## config.mk

```make
export PLATFORM = ihp-sg13g2
export DESIGN_NAME = io_fabric
export DESIGN_NICKNAME = d
export VERILOG_FILES = /design/src/rtl/io_fabric.sv
export SDC_FILE = /design/constraint.sdc
export NUM_CORES = 1
export LEC_CHECK = 0
export BUFFER_PORTS_ARGS = -buffer_cell sg13g2_buf_2
export CAP_MARGIN = 10
export CORE_MARGIN = 20
export CORE_UTILIZATION = 31
export DETAILED_ROUTE_END_ITERATION = 12
export PLACE_DENSITY = 0.79
export REMOVE_ABC_BUFFERS = 1
export SYNTH_ARGS = -nofsm -noshare
export SYNTH_HDL_FRONTEND = slang
export SYNTH_SLANG_ARGS = --single-unit
```

## constraint.sdc

```tcl
create_clock -name clk -period 1.2 [get_ports clk]
set_input_delay 0.18 -clock clk [delete_from_list [all_inputs] [get_ports clk]]
set_output_delay 0.18 -clock clk [all_outputs]
set_load 0.02 [all_outputs]
```

## src/rtl/io_fabric.sv

```systemverilog
// io_fabric: decodes the 256-byte IO window into word-slot strobes, muxes device read data,
//   watches device acks and keeps an error status register at word slot SELF_ADR.
// Latency: decode/mux is combinational from adr; error logging lands on the next clock edge.
// Backpressure: none; the CPU bus is never stalled, a missing ack is only logged after ACK_TIMEOUT.
// Build option: define IOFAB_IRQ_EN to drive err_irq from a registered copy of err_flag.
module io_fabric #(
  parameter int unsigned          N_DEV       = 8,
  parameter logic [15:0]          IO_BASE     = 16'hFFFF,
  parameter logic [6*N_DEV-1:0]   SLOT_ADR    = '0,
  parameter logic [N_DEV-1:0]     ACK_MASK    = '1,
  parameter logic [5:0]           SELF_ADR    = 6'b101110,
  parameter int unsigned          ACK_TIMEOUT = 4
) (
  input  logic                  clk,
  input  logic                  rst_n,
  input  logic [23:0]           adr,
  input  logic                  rd,
  input  logic                  wr,
  input  logic [31:0]           data_in,
  input  logic [N_DEV*32-1:0]   dev_dout,
  input  logic [N_DEV-1:0]      dev_ack,
  output logic                  ioenb,
  output logic [N_DEV-1:0]      dev_stb,
  output logic [31:0]           io_out,
  output logic                  err_irq
);

  // Ack monitor states; a single bit keeps the encoding compatible with older builds.
  localparam logic [0:0] ST_IDLE = 1'b0;
  localparam logic [0:0] ST_WAIT = 1'b1;

  localparam logic [7:0] TMO_CNT = 8'(ACK_TIMEOUT);
  localparam logic [5:0] CNT_MAX = 6'h3F;

  logic [5:0]        word_idx;
  logic              self_hit;
  logic [31:0]       dev_mux;
  logic [31:0]       status_word;

  logic              err_flag;
  logic              err_type;
  logic [5:0]        err_cnt;
  logic [7:0]        err_adr;

  logic [0:0]        state;
  logic [N_DEV-1:0]  wait_mask;
  logic [7:0]        wait_adr;
  logic [7:0]        wait_cnt;

  logic              acc_start;
  logic              mon_start;
  logic              unmapped;
  logic              wait_ack;
  logic              timeout;
  logic              log_err;
  logic              log_type;
  logic [7:0]        log_adr;
  logic              clr_req;
  logic [5:0]        cnt_base;
  logic [5:0]        cnt_next;

  // Byte-lane bits and the unused part of a status write do not take part in decode.
  logic              unused_bits;
  assign unused_bits = ^{adr[1:0], data_in[30:0]};

  // Window and status-register decode.
  always_comb begin
    word_idx = adr[7:2];
    ioenb    = (adr[23:8] == IO_BASE);
    self_hit = ioenb && (word_idx == SELF_ADR);
  end

  // Slot strobes: lowest matching slot wins; the status register shadows any slot at its index.
  always_comb begin
    logic found;
    found   = 1'b0;
    dev_stb = '0;
    for (int i = 0; i < int'(N_DEV); i++) begin
      if (!found && (SLOT_ADR[6*i +: 6] == word_idx)) begin
        dev_stb[i] = 1'b1;
        found      = 1'b1;
      end
    end
    if (!ioenb || self_hit) begin
      dev_stb = '0;
    end
  end

  // Read-data mux: strobes are one-hot, so an AND-OR tree is enough.
  always_comb begin
    dev_mux = '0;
    for (int i = 0; i < int'(N_DEV); i++) begin
      dev_mux = dev_mux | (dev_dout[32*i +: 32] & {32{dev_stb[i]}});
    end
    status_word = {err_flag, err_type, err_cnt, 16'h0000, err_adr};
    io_out      = self_hit ? status_word : dev_mux;
  end

  // Access classification and error-event generation.
  always_comb begin
    acc_start = (rd || wr) && ioenb && (state == ST_IDLE);
    mon_start = acc_start && (|(dev_stb & ACK_MASK)) && !(|(dev_stb & dev_ack));
    unmapped  = acc_start && !(|dev_stb) && !self_hit;
    wait_ack  = |(dev_ack & wait_mask);
    timeout   = (state == ST_WAIT) && !wait_ack && (wait_cnt == TMO_CNT);
    log_err   = unmapped || timeout;
    log_type  = timeout;
    log_adr   = timeout ? wait_adr : adr[7:0];
    clr_req   = self_hit && wr && data_in[31];
    // A clear in the same cycle as a new error restarts the count from zero before incrementing.
    cnt_base  = clr_req ? 6'h00 : err_cnt;
    cnt_next  = (cnt_base == CNT_MAX) ? CNT_MAX : cnt_base + 6'h01;
  end

  // Status register: a new error always wins over a simultaneous clear.
  always_ff @(posedge clk or negedge rst_n) begin
    if (!rst_n) begin
      err_flag <= 1'b0;
      err_type <= 1'b0;
      err_cnt  <= 6'h00;
      err_adr  <= 8'h00;
    end else if (log_err) begin
      err_flag <= 1'b1;
      err_type <= log_type;
      err_cnt  <= cnt_next;
      err_adr  <= log_adr;
    end else if (clr_req) begin
      err_flag <= 1'b0;
      err_type <= 1'b0;
      err_cnt  <= 6'h00;
      err_adr  <= 8'h00;
    end
  end

  // Ack monitor: tracks one outstanding access at a time; others pass through unmonitored.
  always_ff @(posedge clk or negedge rst_n) begin
    if (!rst_n) begin
      state     <= ST_IDLE;
      wait_mask <= '0;
      wait_adr  <= 8'h00;
      wait_cnt  <= 8'h00;
    end else begin
      case (state)
        ST_IDLE: begin
          if (mon_start) begin
            state     <= ST_WAIT;
            wait_mask <= dev_stb;
            wait_adr  <= adr[7:0];
            wait_cnt  <= 8'h01;
          end
        end
        ST_WAIT: begin
          if (wait_ack || timeout) begin
            state     <= ST_IDLE;
            wait_mask <= '0;
          end else begin
            wait_cnt  <= wait_cnt + 8'h01;
          end
        end
        default: begin
          state     <= ST_IDLE;
          wait_mask <= '0;
        end
      endcase
    end
  end

`ifdef IOFAB_IRQ_EN
  // Interrupt follows the error flag one clock later and drops once the flag is cleared.
  always_ff @(posedge clk or negedge rst_n) begin
    if (!rst_n) begin
      err_irq <= 1'b0;
    end else begin
      err_irq <= err_flag;
    end
  end
`else
  assign err_irq = 1'b0;
`endif

endmodule

```

==> metrics, run 1 <==
DIE WIDTH=approximately 150 um; ratio of cells with drive above 1 in the final layout=0.348; Final nets=just over 700; Initial Util=0.330; sequential area share after synthesis=0.460; die area=21900 um2; GRT overflow=0; Seq pwr share=0.661; P_leak=a little under 400 nW; synthesized area=3620 um2; Clock Path Buffers=2; Well-Tap Cells=0; synthesis-to-finish area growth=53.8%; CTS Root Cell=buf_4; WHS Endpoint=wait_adr[0]; Total Routed Length=about 11 mm; Startpoint Class=primary input; Placed Area=between 4000 and 5000 um2; Worst Path Arrival=approximately 1200 ps; post-synthesis cell count=roughly 230; initial drt markers=around 110; maxcap violations=0; flop and latch count out of synthesis=34; worst-margin pin slew=between 200 and 250 ps; initial antenna violation count=0; pwr dens=roughly 460 nW/um2; largest net degree at the start of global routing=9; clock skew=6.45 ps; clk sink count=34; vias per cell=5.58; RSZ-0062 raised after global routing=yes; # fillers=approximately 650; Antenna Nets Post-Route=0; sum of net half-perimeters after detailed placement=roughly 8.3 mm; worst path cell trace=buf_8, nand4_1, or4_1, inv_4, and3_2, buf_8, buf_16, a22oi_1, inv_1, buf_8; Net Sw Frac=0.181; largest stage delay on the critical path=~280 ps; WP buf/inv=6; CP startpoint=adr[22]; worst hold-check path type=primary input to register; worst vdd ir=5.63 mV; DR DRC count=0; H-tree depth=3; Die H=~150 um; crit path max fanout=8; row count=27; CP top delay family=simple AND/OR/NAND/NOR gates; Crit. End Element=output pin; Critical Path RT=1020 ps; vias in the first global route=about 2200; P_sw=0.464 mW; combinational power share=0.118; R2R Path End=err_adr[6]; pre-CTS WS=-229 ps; Clk network pwr share=0.221; yosys warns=1; Period minus WS final=between 1000 and 1500 ps; Max Slew Vio Count=0; Final Hold Violating Endpoints=0; flop-to-flop setup slack=around 90 ps; cell area after layout=roughly 5600 um2; violated checks=negative setup slack; worst skew pair latency=around 230 ps; r2r startpoint=wait_cnt[5]; WL/cell=between 20 and 30 um; min-delay src=adr[0]; input/output buffers=95; CTS buffer count=9; Final Total Pwr=~2.6 mW; status=complete, but fails checks; Distinct cells, synth=31; worst reg2reg path depth=6; global-route wire length before repair=14.9 mm; Worst path most repeated cell=buf_8; Int Pwr=about 2.1 mW; Crit Path Class=primary input to output pin; Crit-path slowest cell=or4_1; CTS clk-pin slew, worst paths=roughly 40 ps; fmax=roughly 720 MHz; Slew headroom=0.907; synthesized area per cell=approximately 15 um2; antenna cells=0; fin crit share=1.16; final setup vio count=33; final setup margin=-195 ps; I/O Pins=roughly 370; GPL Wtd Cong=around 0.62; Hold Path Depth=2; max-fanout violation count=0; DRT Pass-1 Iters=4; final core utilization=0.507; Tot GR Track Use=0.0630; CTS tree=built; via count=between 2000 and 2500; Placeable Area=between 10000 and 15000 um2; hold buffer count at CTS=0
[cells by family (layout without fill, tap and decap cells)]
family	Yosys count	after routing	share of synthesized area
AND/OR/NAND/NOR	92	92	0.236
AO/OA/AOI/OAI	53	53	0.152
buffers and inverters	46	190	0.114
flip-flops	34	34	0.460
XOR/XNOR	4	4	0.0160
multiplexers	4	4	0.0201
other	1	8	0.00201
[Yosys cell counts (all sizes together)]
| library cell | n | area, um2 |
|---|---|---|
| nand3 | 8 | 72.6 |
| xor2 | 1 | 14.5 |
| inv | 26 | 147 |
| a21oi | 4 | 36.3 |
| a221oi | 3 | 43.5 |
| mux2 | 4 | 72.6 |
| nand2b | 2 | 23.6 |
| o21ai | 18 | 163 |
| nand2 | 16 | 116 |
| nand4 | 7 | 76.2 |
| nor2 | 11 | 79.8 |
| or2 | 1 | 9.07 |
| or4 | 1 | 14.5 |
| nor4 | 3 | 43.5 |
| xnor2 | 3 | 43.5 |
| and2 | 32 | 290 |
| and4 | 2 | 29.0 |
| tielo | 1 | 7.26 |
| nand3b | 1 | 12.7 |
| dfrbpq | 34 | 1670 |
| a22oi | 27 | 293 |
| nor3 | 4 | 36.3 |
| and3 | 4 | 50.8 |
| buf | 20 | 265 |
| a21o | 1 | 12.7 |
[final cells by class]
class,count,area [um2],share of cell area
Inverter,26,147,0.0264
Clock inverter,6,32.7,0.00587
Multi-Input combinational cell,153,1550,0.279
Timing Repair Buffer,149,1980,0.356
Tie cell,8,58.1,0.0104
Sequential cell,34,1670,0.299
Clock buffer,9,131,0.0235
[layer usage]
layer | wire (um) | track usage
Metal5 | 28 | 0
Metal2 | 5450 | 0.153
Metal3 | 4830 | 0.105
Metal4 | 354 | 0
[power groups by stage]
stage,Combinational (mW),Clock (mW),Sequential (mW)
2_1_floorplan,0.127,0,1.71
3_3_place_gp,0.263,0,1.71
3_5_place_dp,0.277,0,1.71
4_1_cts,0.287,0.577,1.69
5_1_grt,0.329,0.628,1.70
6_report,0.302,0.565,1.69
[sequential cells by signal, summed over array words and instances (netlist names)]
register and count:
err_adr 8, err_cnt 6, err_flag 1, err_type 1, state 1, wait_adr 8
wait_cnt 8, wait_mask 1
[timing repair]
action                                  in CTS  in global routing
pin swaps                                   28                 18
endpoints found under the setup margin      33                 63
hold endpoints to repair                     0                  0
setup buffers                                4                  5
resized for setup                           40                 21
[cells in the final DEF, fill, tap and decap left out, drive strengths merged]
cell	n
a21o	1
a21oi	4
a221oi	3
a22oi	27
and2	32
and3	4
and4	2
buf	158
dfrbpq	34
inv	32
mux2	4
nand2	16
nand2b	2
nand3	8
nand3b	1
nand4	7
nor2	11
nor3	4
nor4	3
o21ai	18
or2	1
or4	1
tielo	8
xnor2	3
xor2	1
[through the flow]
stage	TNS (ps)	std cells	hold WS, ps
global route	-6430	385	129
global placement	-7210	362	264
floorplan	-10920	221	255
finish	-5020	385	160
CTS	-5140	381	149
detailed placement	-9430	362	265
[worst max path at each step]
stage                            end  slack, ps  depth (start not counted)
after floorplan            io_out[0]       -270                          6
after global placement    io_out[30]       -200                          9
after detailed placement   io_out[3]       -230                          9
after CTS                  io_out[0]       -180                         10
after global routing      io_out[24]       -250                         10
final                      io_out[1]       -200                         10
Note: power is estimated with default switching activity, not from simulation.
==> run 2: changes to the inputs <==
--- a/config.mk
+++ b/config.mk
@@ -10,7 +10,9 @@
 export CORE_MARGIN = 20
 export CORE_UTILIZATION = 31
+export CTS_CLUSTER_DIAMETER = 150
 export DETAILED_ROUTE_END_ITERATION = 12
 export PLACE_DENSITY = 0.79
 export REMOVE_ABC_BUFFERS = 1
+export SETUP_SLACK_MARGIN = 0.5
 export SYNTH_ARGS = -nofsm -noshare
 export SYNTH_HDL_FRONTEND = slang
==> constraint.sdc (replaced) <==
create_clock -name clk -period 1.2 [get_ports clk]
set_input_delay 0.18 -clock clk [delete_from_list [all_inputs] [get_ports clk]]
set_output_delay 0.18 -clock clk [all_outputs]
set_load 0.05 [all_outputs]
==> run 2 against run 1 <==
Against the previous run: the run still ends with negative setup slack unresolved; die area is the same; highest routed layer is now Metal4; combinational power rose by 15%; critical endpoint is now io_out[14]; clock-buffer cell count is the same; final cell count is 0.78% higher; largest power group unchanged; clock skew is essentially flat; wire length decreased by 0.43%; clock power up 1%; critical path depth down 1; register-to-register slack barely moved; hold slack barely moved.
==> metrics, run 2 (synthesized netlist as in run 1, its figures left out) <==
Final Total Pwr=2.62 mW (+2.2%); input/output buffers=95 (unchanged); pre-CTS WS=-278 ps (-48.5 ps); Clock Path Buffers=2 (unchanged); Critical Path RT=1020 ps (about the same); pwr dens=466 nW/um2 (+1.3%); largest stage delay on the critical path=270 ps (about the same); r2r startpoint=wait_cnt[0]; H-tree depth=3 (unchanged); worst path cell trace=buf_16, nand4_1, or4_1, inv_4, and3_2, buf_8, buf_1, and2_1, buf_8; DIE WIDTH=148 um (unchanged); maxcap violations=0 (unchanged); worst vdd ir=5.18 mV (-8.0%); final setup vio count=33 (unchanged); vias per cell=5.58 (+0.10%); R2R Path End=wait_cnt[6]; worst-margin pin slew=350 ps (+116 ps); worst reg2reg path depth=7 (+1); CP startpoint=adr[10]; worst skew pair latency=230 ps (about the same); Total Routed Length=10.6 mm (-0.43%); GRT overflow=0 (unchanged); final setup margin=-206 ps (-10.5 ps); # fillers=629 (-3.8%); P_leak=386 nW (+0.35%); Initial Util=0.330 (unchanged); Crit-path slowest cell=or4_1; initial antenna violation count=0 (unchanged); GPL Wtd Cong=0.611 (-0.80%); Placeable Area=11000 um2 (unchanged); Worst Path Arrival=1230 ps (about the same); Tot GR Track Use=0.0649 (+0.00189); die area=21900 um2 (unchanged); Slew headroom=0.860 (-0.0463); clk sink count=34 (unchanged); CTS tree=built; I/O Pins=366 (unchanged); grt Metal3 use=0.102 (-0.00226); row count=27 (unchanged); Die H=148 um (unchanged); antenna cells=0 (unchanged); fin crit share=1.17 (+0.00875); flop-to-flop setup slack=100 ps (about the same); violated checks=negative setup slack; WL/cell=27.4 um (-1.2%); Startpoint Class=primary input; ratio of cells with drive above 1 in the final layout=0.369 (+0.0205); Metal4 Use GR=0 (unchanged); CTS clk-pin slew, worst paths=40 ps (about the same); clock skew=6.29 ps (-0.154 ps); largest net degree at the start of global routing=9 (unchanged); CTS Root Cell=buf_4; DR DRC count=0 (unchanged); CTS buffer count=9 (unchanged); Max Slew Vio Count=0 (unchanged); global-route wire length before repair=15.6 mm (+4.8%); vias in the first global route=2226 (+3.5%); critical path capture point=io_out[14]; biggest registers after layout=err_adr: 8 flops, wait_adr: 8 flops, wait_cnt: 8 flops; DRT Pass-1 Iters=4 (unchanged); Period minus WS final=1410 ps (+10.5 ps); GR peak layer=Metal2; initial drt markers=117 (+8.3%); Antenna Nets Post-Route=0 (unchanged); worst hold-check path type=primary input to register; sum of net half-perimeters after detailed placement=8.41 mm (+1.3%); GR Util Metal2=0.165 (+0.0117); status=complete, but fails checks; Final nets=708 (+0.43%); most frequent cells in the layout=buf_2 (68), buf_8 (38), buf_1 (36); Final Hold Violating Endpoints=0 (unchanged); crit path max fanout=7 (-1); Well-Tap Cells=0 (unchanged); most common cell after layout, fill and taps aside=buf_2; synthesis-to-finish area growth=55.2%; Crit. End Element=output pin; max-fanout violation count=0 (unchanged); RSZ-0062 raised after global routing=yes; Worst path most repeated cell=buf_8; Crit Path Class=primary input to output pin; via count=2166 (+0.88%); fmax=711 MHz (-0.75%)
run 2: worst max-delay path: cells and delay by family:
| kind | cells | cell delay (ps) |
|---|---|---|
| buffers and inverters | 5 | 390 |
| and+or+nand+nor | 4 | 650 |
run 2: timing repair:
action                                  in CTS  in global routing
endpoints found under the setup margin      68                 68
resized for setup                           82                 17
hold buffers                                 0                  0
setup buffers                                4                  5
pin swaps                                   26                 18
gates cloned                                 0                  0
run 2: report_power, final:
part,internal (mW),switching [mW]
logic,0.179,0.169
registers,1.65,0.0488
clock network,0.289,0.281
total,2.12,0.499
run 2: cell type report:
cell class	count	area, um2	share of cell area
Timing Repair Buffer	152	2010	0.358
Sequential cell	34	1670	0.297
Multi-Input combinational cell	153	1570	0.279
Inverter	26	149	0.0265
Clock buffer	9	131	0.0232
Tie cell	8	58.1	0.0103
Clock inverter	6	32.7	0.00581
run 2: how the worst min path moves through the flow:
stage	endpoint	from	cells past startpoint	slack, ps
after floorplan	wait_adr[2]	wait_adr[2]	1	250
after global placement	wait_adr[4]	wait_adr[4]	1	260
after detailed placement	wait_adr[5]	wait_adr[5]	1	270
after CTS	wait_adr[0]	adr[0]	2	150
after global routing	wait_adr[0]	adr[0]	2	150
final	wait_adr[0]	adr[0]	2	160
run 2: per-layer routing:
layer	up-vias	wire, um
Metal1	1124	-
Metal2	1002	5550
Metal3	40	4910
Metal4	0	159
Metal5	-	0
run 2: stage by stage:
stage / instances / util / cell area [um2] / hold WS (ps) / TNS [ps]
floorplan: 221 / - / 3410 / 255 / -19430
global placement: 364 / 0.429 / 4700 / 264 / -10100
detailed placement: 364 / 0.429 / 4700 / 265 / -12550
CTS: 383 / 0.498 / 5470 / 150 / -5580
global route: 388 / 0.512 / 5620 / 145 / -8180
finish: 388 / 0.512 / 5620 / 160 / -5410
==> run 3: changes to the inputs <==
- CTS_BUF_LIST: default -> sg13g2_buf_8
- SKIP_LAST_GASP: default -> 1
- SLEW_MARGIN: default -> 0
==> run 3 against run 2 <==
Against the previous run: the flow still finishes with violations (negative setup slack); clock-buffer cell count unchanged; global-route usage hardly changed; worst setup slack worse by 6.6 ps; wire length is essentially flat; utilization rose by 0.33 points; final cell count did not move; critical path type unchanged; largest cell class unchanged.
==> metrics, run 3 (synthesized netlist as in run 1, its figures left out) <==
Placed Area=4700 um2 (unchanged); fin crit share=1.18 (+0.00548); final setup margin=-212 ps (-6.57 ps); vias per cell=5.67 (+1.6%); DRT Pass-1 Iters=4 (unchanged); CTS tree=built; initial drt markers=128 (+9.4%); biggest registers after layout=err_adr: 8 flops, wait_adr: 8 flops, wait_cnt: 8 flops; most common cell after layout, fill and taps aside=buf_2; RSZ-0062 raised after global routing=yes; H-tree depth=3 (unchanged); CTS buffer count=9 (unchanged); Crit Path Class=primary input to output pin; ratio of cells with drive above 1 in the final layout=0.358 (-0.0103); clk sink count=34 (unchanged); violated checks=negative setup slack; status=complete, but fails checks; Final nets=708 (unchanged); Net Sw Frac=0.185 (-0.00536); via count=2200 (+1.6%); Max Slew Vio Count=0 (unchanged); combinational power share=0.112 (-0.021); # fillers=630 (+0.16%); Period minus WS final=1410 ps (+6.57 ps); CTS Root Cell=buf_8; Slew headroom=0.858 (-0.00233); Hold Path Depth=2 (unchanged); Well-Tap Cells=0 (unchanged); Clock Path Buffers=2 (unchanged); GRT overflow=0 (unchanged); DR DRC count=0 (unchanged); Final Hold Violating Endpoints=0 (unchanged); row count=27 (unchanged); I/O Pins=366 (unchanged); DIE WIDTH=148 um (unchanged); WL Metal2=5.41 mm (-2.6%); final core utilization=0.515 (+0.00331); Crit. End Element=output pin; initial antenna violation count=0 (unchanged); Antenna Nets Post-Route=0 (unchanged); worst-margin pin slew=356 ps (+5.83 ps); Total Routed Length=10.6 mm (about the same); Initial Util=0.330 (unchanged); hold buffer count at CTS=0 (unchanged); P_sw=0.541 mW (+8.4%); Int Pwr=2.38 mW (+12%); worst skew pair latency=170 ps (-60 ps); synthesis-to-finish area growth=56.2%; crit path max fanout=7 (unchanged); antenna cells=0 (unchanged); worst vdd ir=6.98 mV (+35%); max-fanout violation count=0 (unchanged); maxcap violations=0 (unchanged); Critical Path RT=1020 ps (about the same); Clk network pwr share=0.306 (+0.088); clock skew=3.68 ps (-2.62 ps); Seq pwr share=0.581 (-0.068); worst hold-check path type=primary input to register; GPL Wtd Cong=0.611 (unchanged); Startpoint Class=primary input; Metal4 WL=309 um (+94%); global-route wire length before repair=15.6 mm (+0.13%); Tot GR Track Use=0.0651 (+0.000138); final setup vio count=47 (+42%); fmax=708 MHz (-0.47%); vias in the first global route=2222 (-0.18%); Worst Path Arrival=1230 ps (about the same); sum of net half-perimeters after detailed placement=8.41 mm (unchanged); most frequent cells in the layout=buf_2 (70), buf_8 (45), buf_1 (37); Metal3 wire len=4.91 mm (unchanged); Die H=148 um (unchanged); cell area after layout=5660 um2 (+0.65%); WL/cell=27.4 um (about the same); worst reg2reg path depth=6 (-1); largest net degree at the start of global routing=9 (unchanged); P_leak=385 nW (-0.48%); Placeable Area=11000 um2 (unchanged); die area=21900 um2 (unchanged); pwr dens=516 nW/um2 (+11%); CTS clk-pin slew, worst paths=20 ps (-20 ps); input/output buffers=95 (unchanged); Final Total Pwr=2.92 mW (+12%)
[run 3: worst max-delay path: stages]
cell and delay (ps):
buf_16 50, nand4_1 100, or4_1 270, inv_4 40, and3_2 170, buf_8 110, buf_1 90, and2_1 110
buf_8 100
[run 3: final timing paths]
| check | start | to | slack [ps] |
|---|---|---|---|
| min in group asynchronous | rst_n | wait_cnt[7] | 260 |
| worst min register to register | wait_adr[4] | wait_adr[4] | 280 |
| worst min-delay path | adr[0] | wait_adr[0] | 210 |
| worst max-delay path | adr[10] | io_out[14] | -210 |
| worst max register to register | state | err_adr[5] | 70 |
| max in group asynchronous | rst_n | wait_adr[7] | 640 |
[run 3: layout make-up]
| type | count | area [um2] | share of cell area |
|---|---|---|---|
| repair buffers | 152 | 1980 | 0.349 |
| flip-flops and latches | 34 | 1670 | 0.295 |
| multi-input cells | 153 | 1560 | 0.276 |
| clock buffers | 9 | 212 | 0.0375 |
| inverters | 26 | 149 | 0.0263 |
| tie cells | 8 | 58.1 | 0.0103 |
| clock inverters | 6 | 32.7 | 0.00577 |
[run 3: layer usage]
metal   part of all wire  track usage  up-vias
Metal3              0.46        0.102       62
Metal2              0.51        0.163     1015
Metal4             0.029      0.00255        0
Metal5                 0            0        -
Metal1                 -            -     1123
[run 3: power groups by stage]
stage | logic [mW] | registers [mW] | clock network, mW
floorplan | 0.141 | 1.71 | 0
global placement | 0.281 | 1.71 | 0
detailed placement | 0.296 | 1.71 | 0
CTS | 0.318 | 1.70 | 0.909
global route | 0.358 | 1.70 | 0.952
finish | 0.328 | 1.70 | 0.895
[run 3: stage by stage]
stage,cells,hold WS (ps),setup TNS [ps],setup slack [ps]
final,388,215,-5860,-212
after detailed placement,364,265,-12550,-278
after global routing,388,210,-9350,-284
after global placement,364,264,-10100,-236
after floorplan,221,255,-19430,-504
after CTS,384,205,-5860,-206
[run 3: timing repair]
action	4_1_cts	5_1_grt
setup buffers	5	4
setup endpoints to repair	68	68
gates resized for setup	73	19
pin swaps	25	23
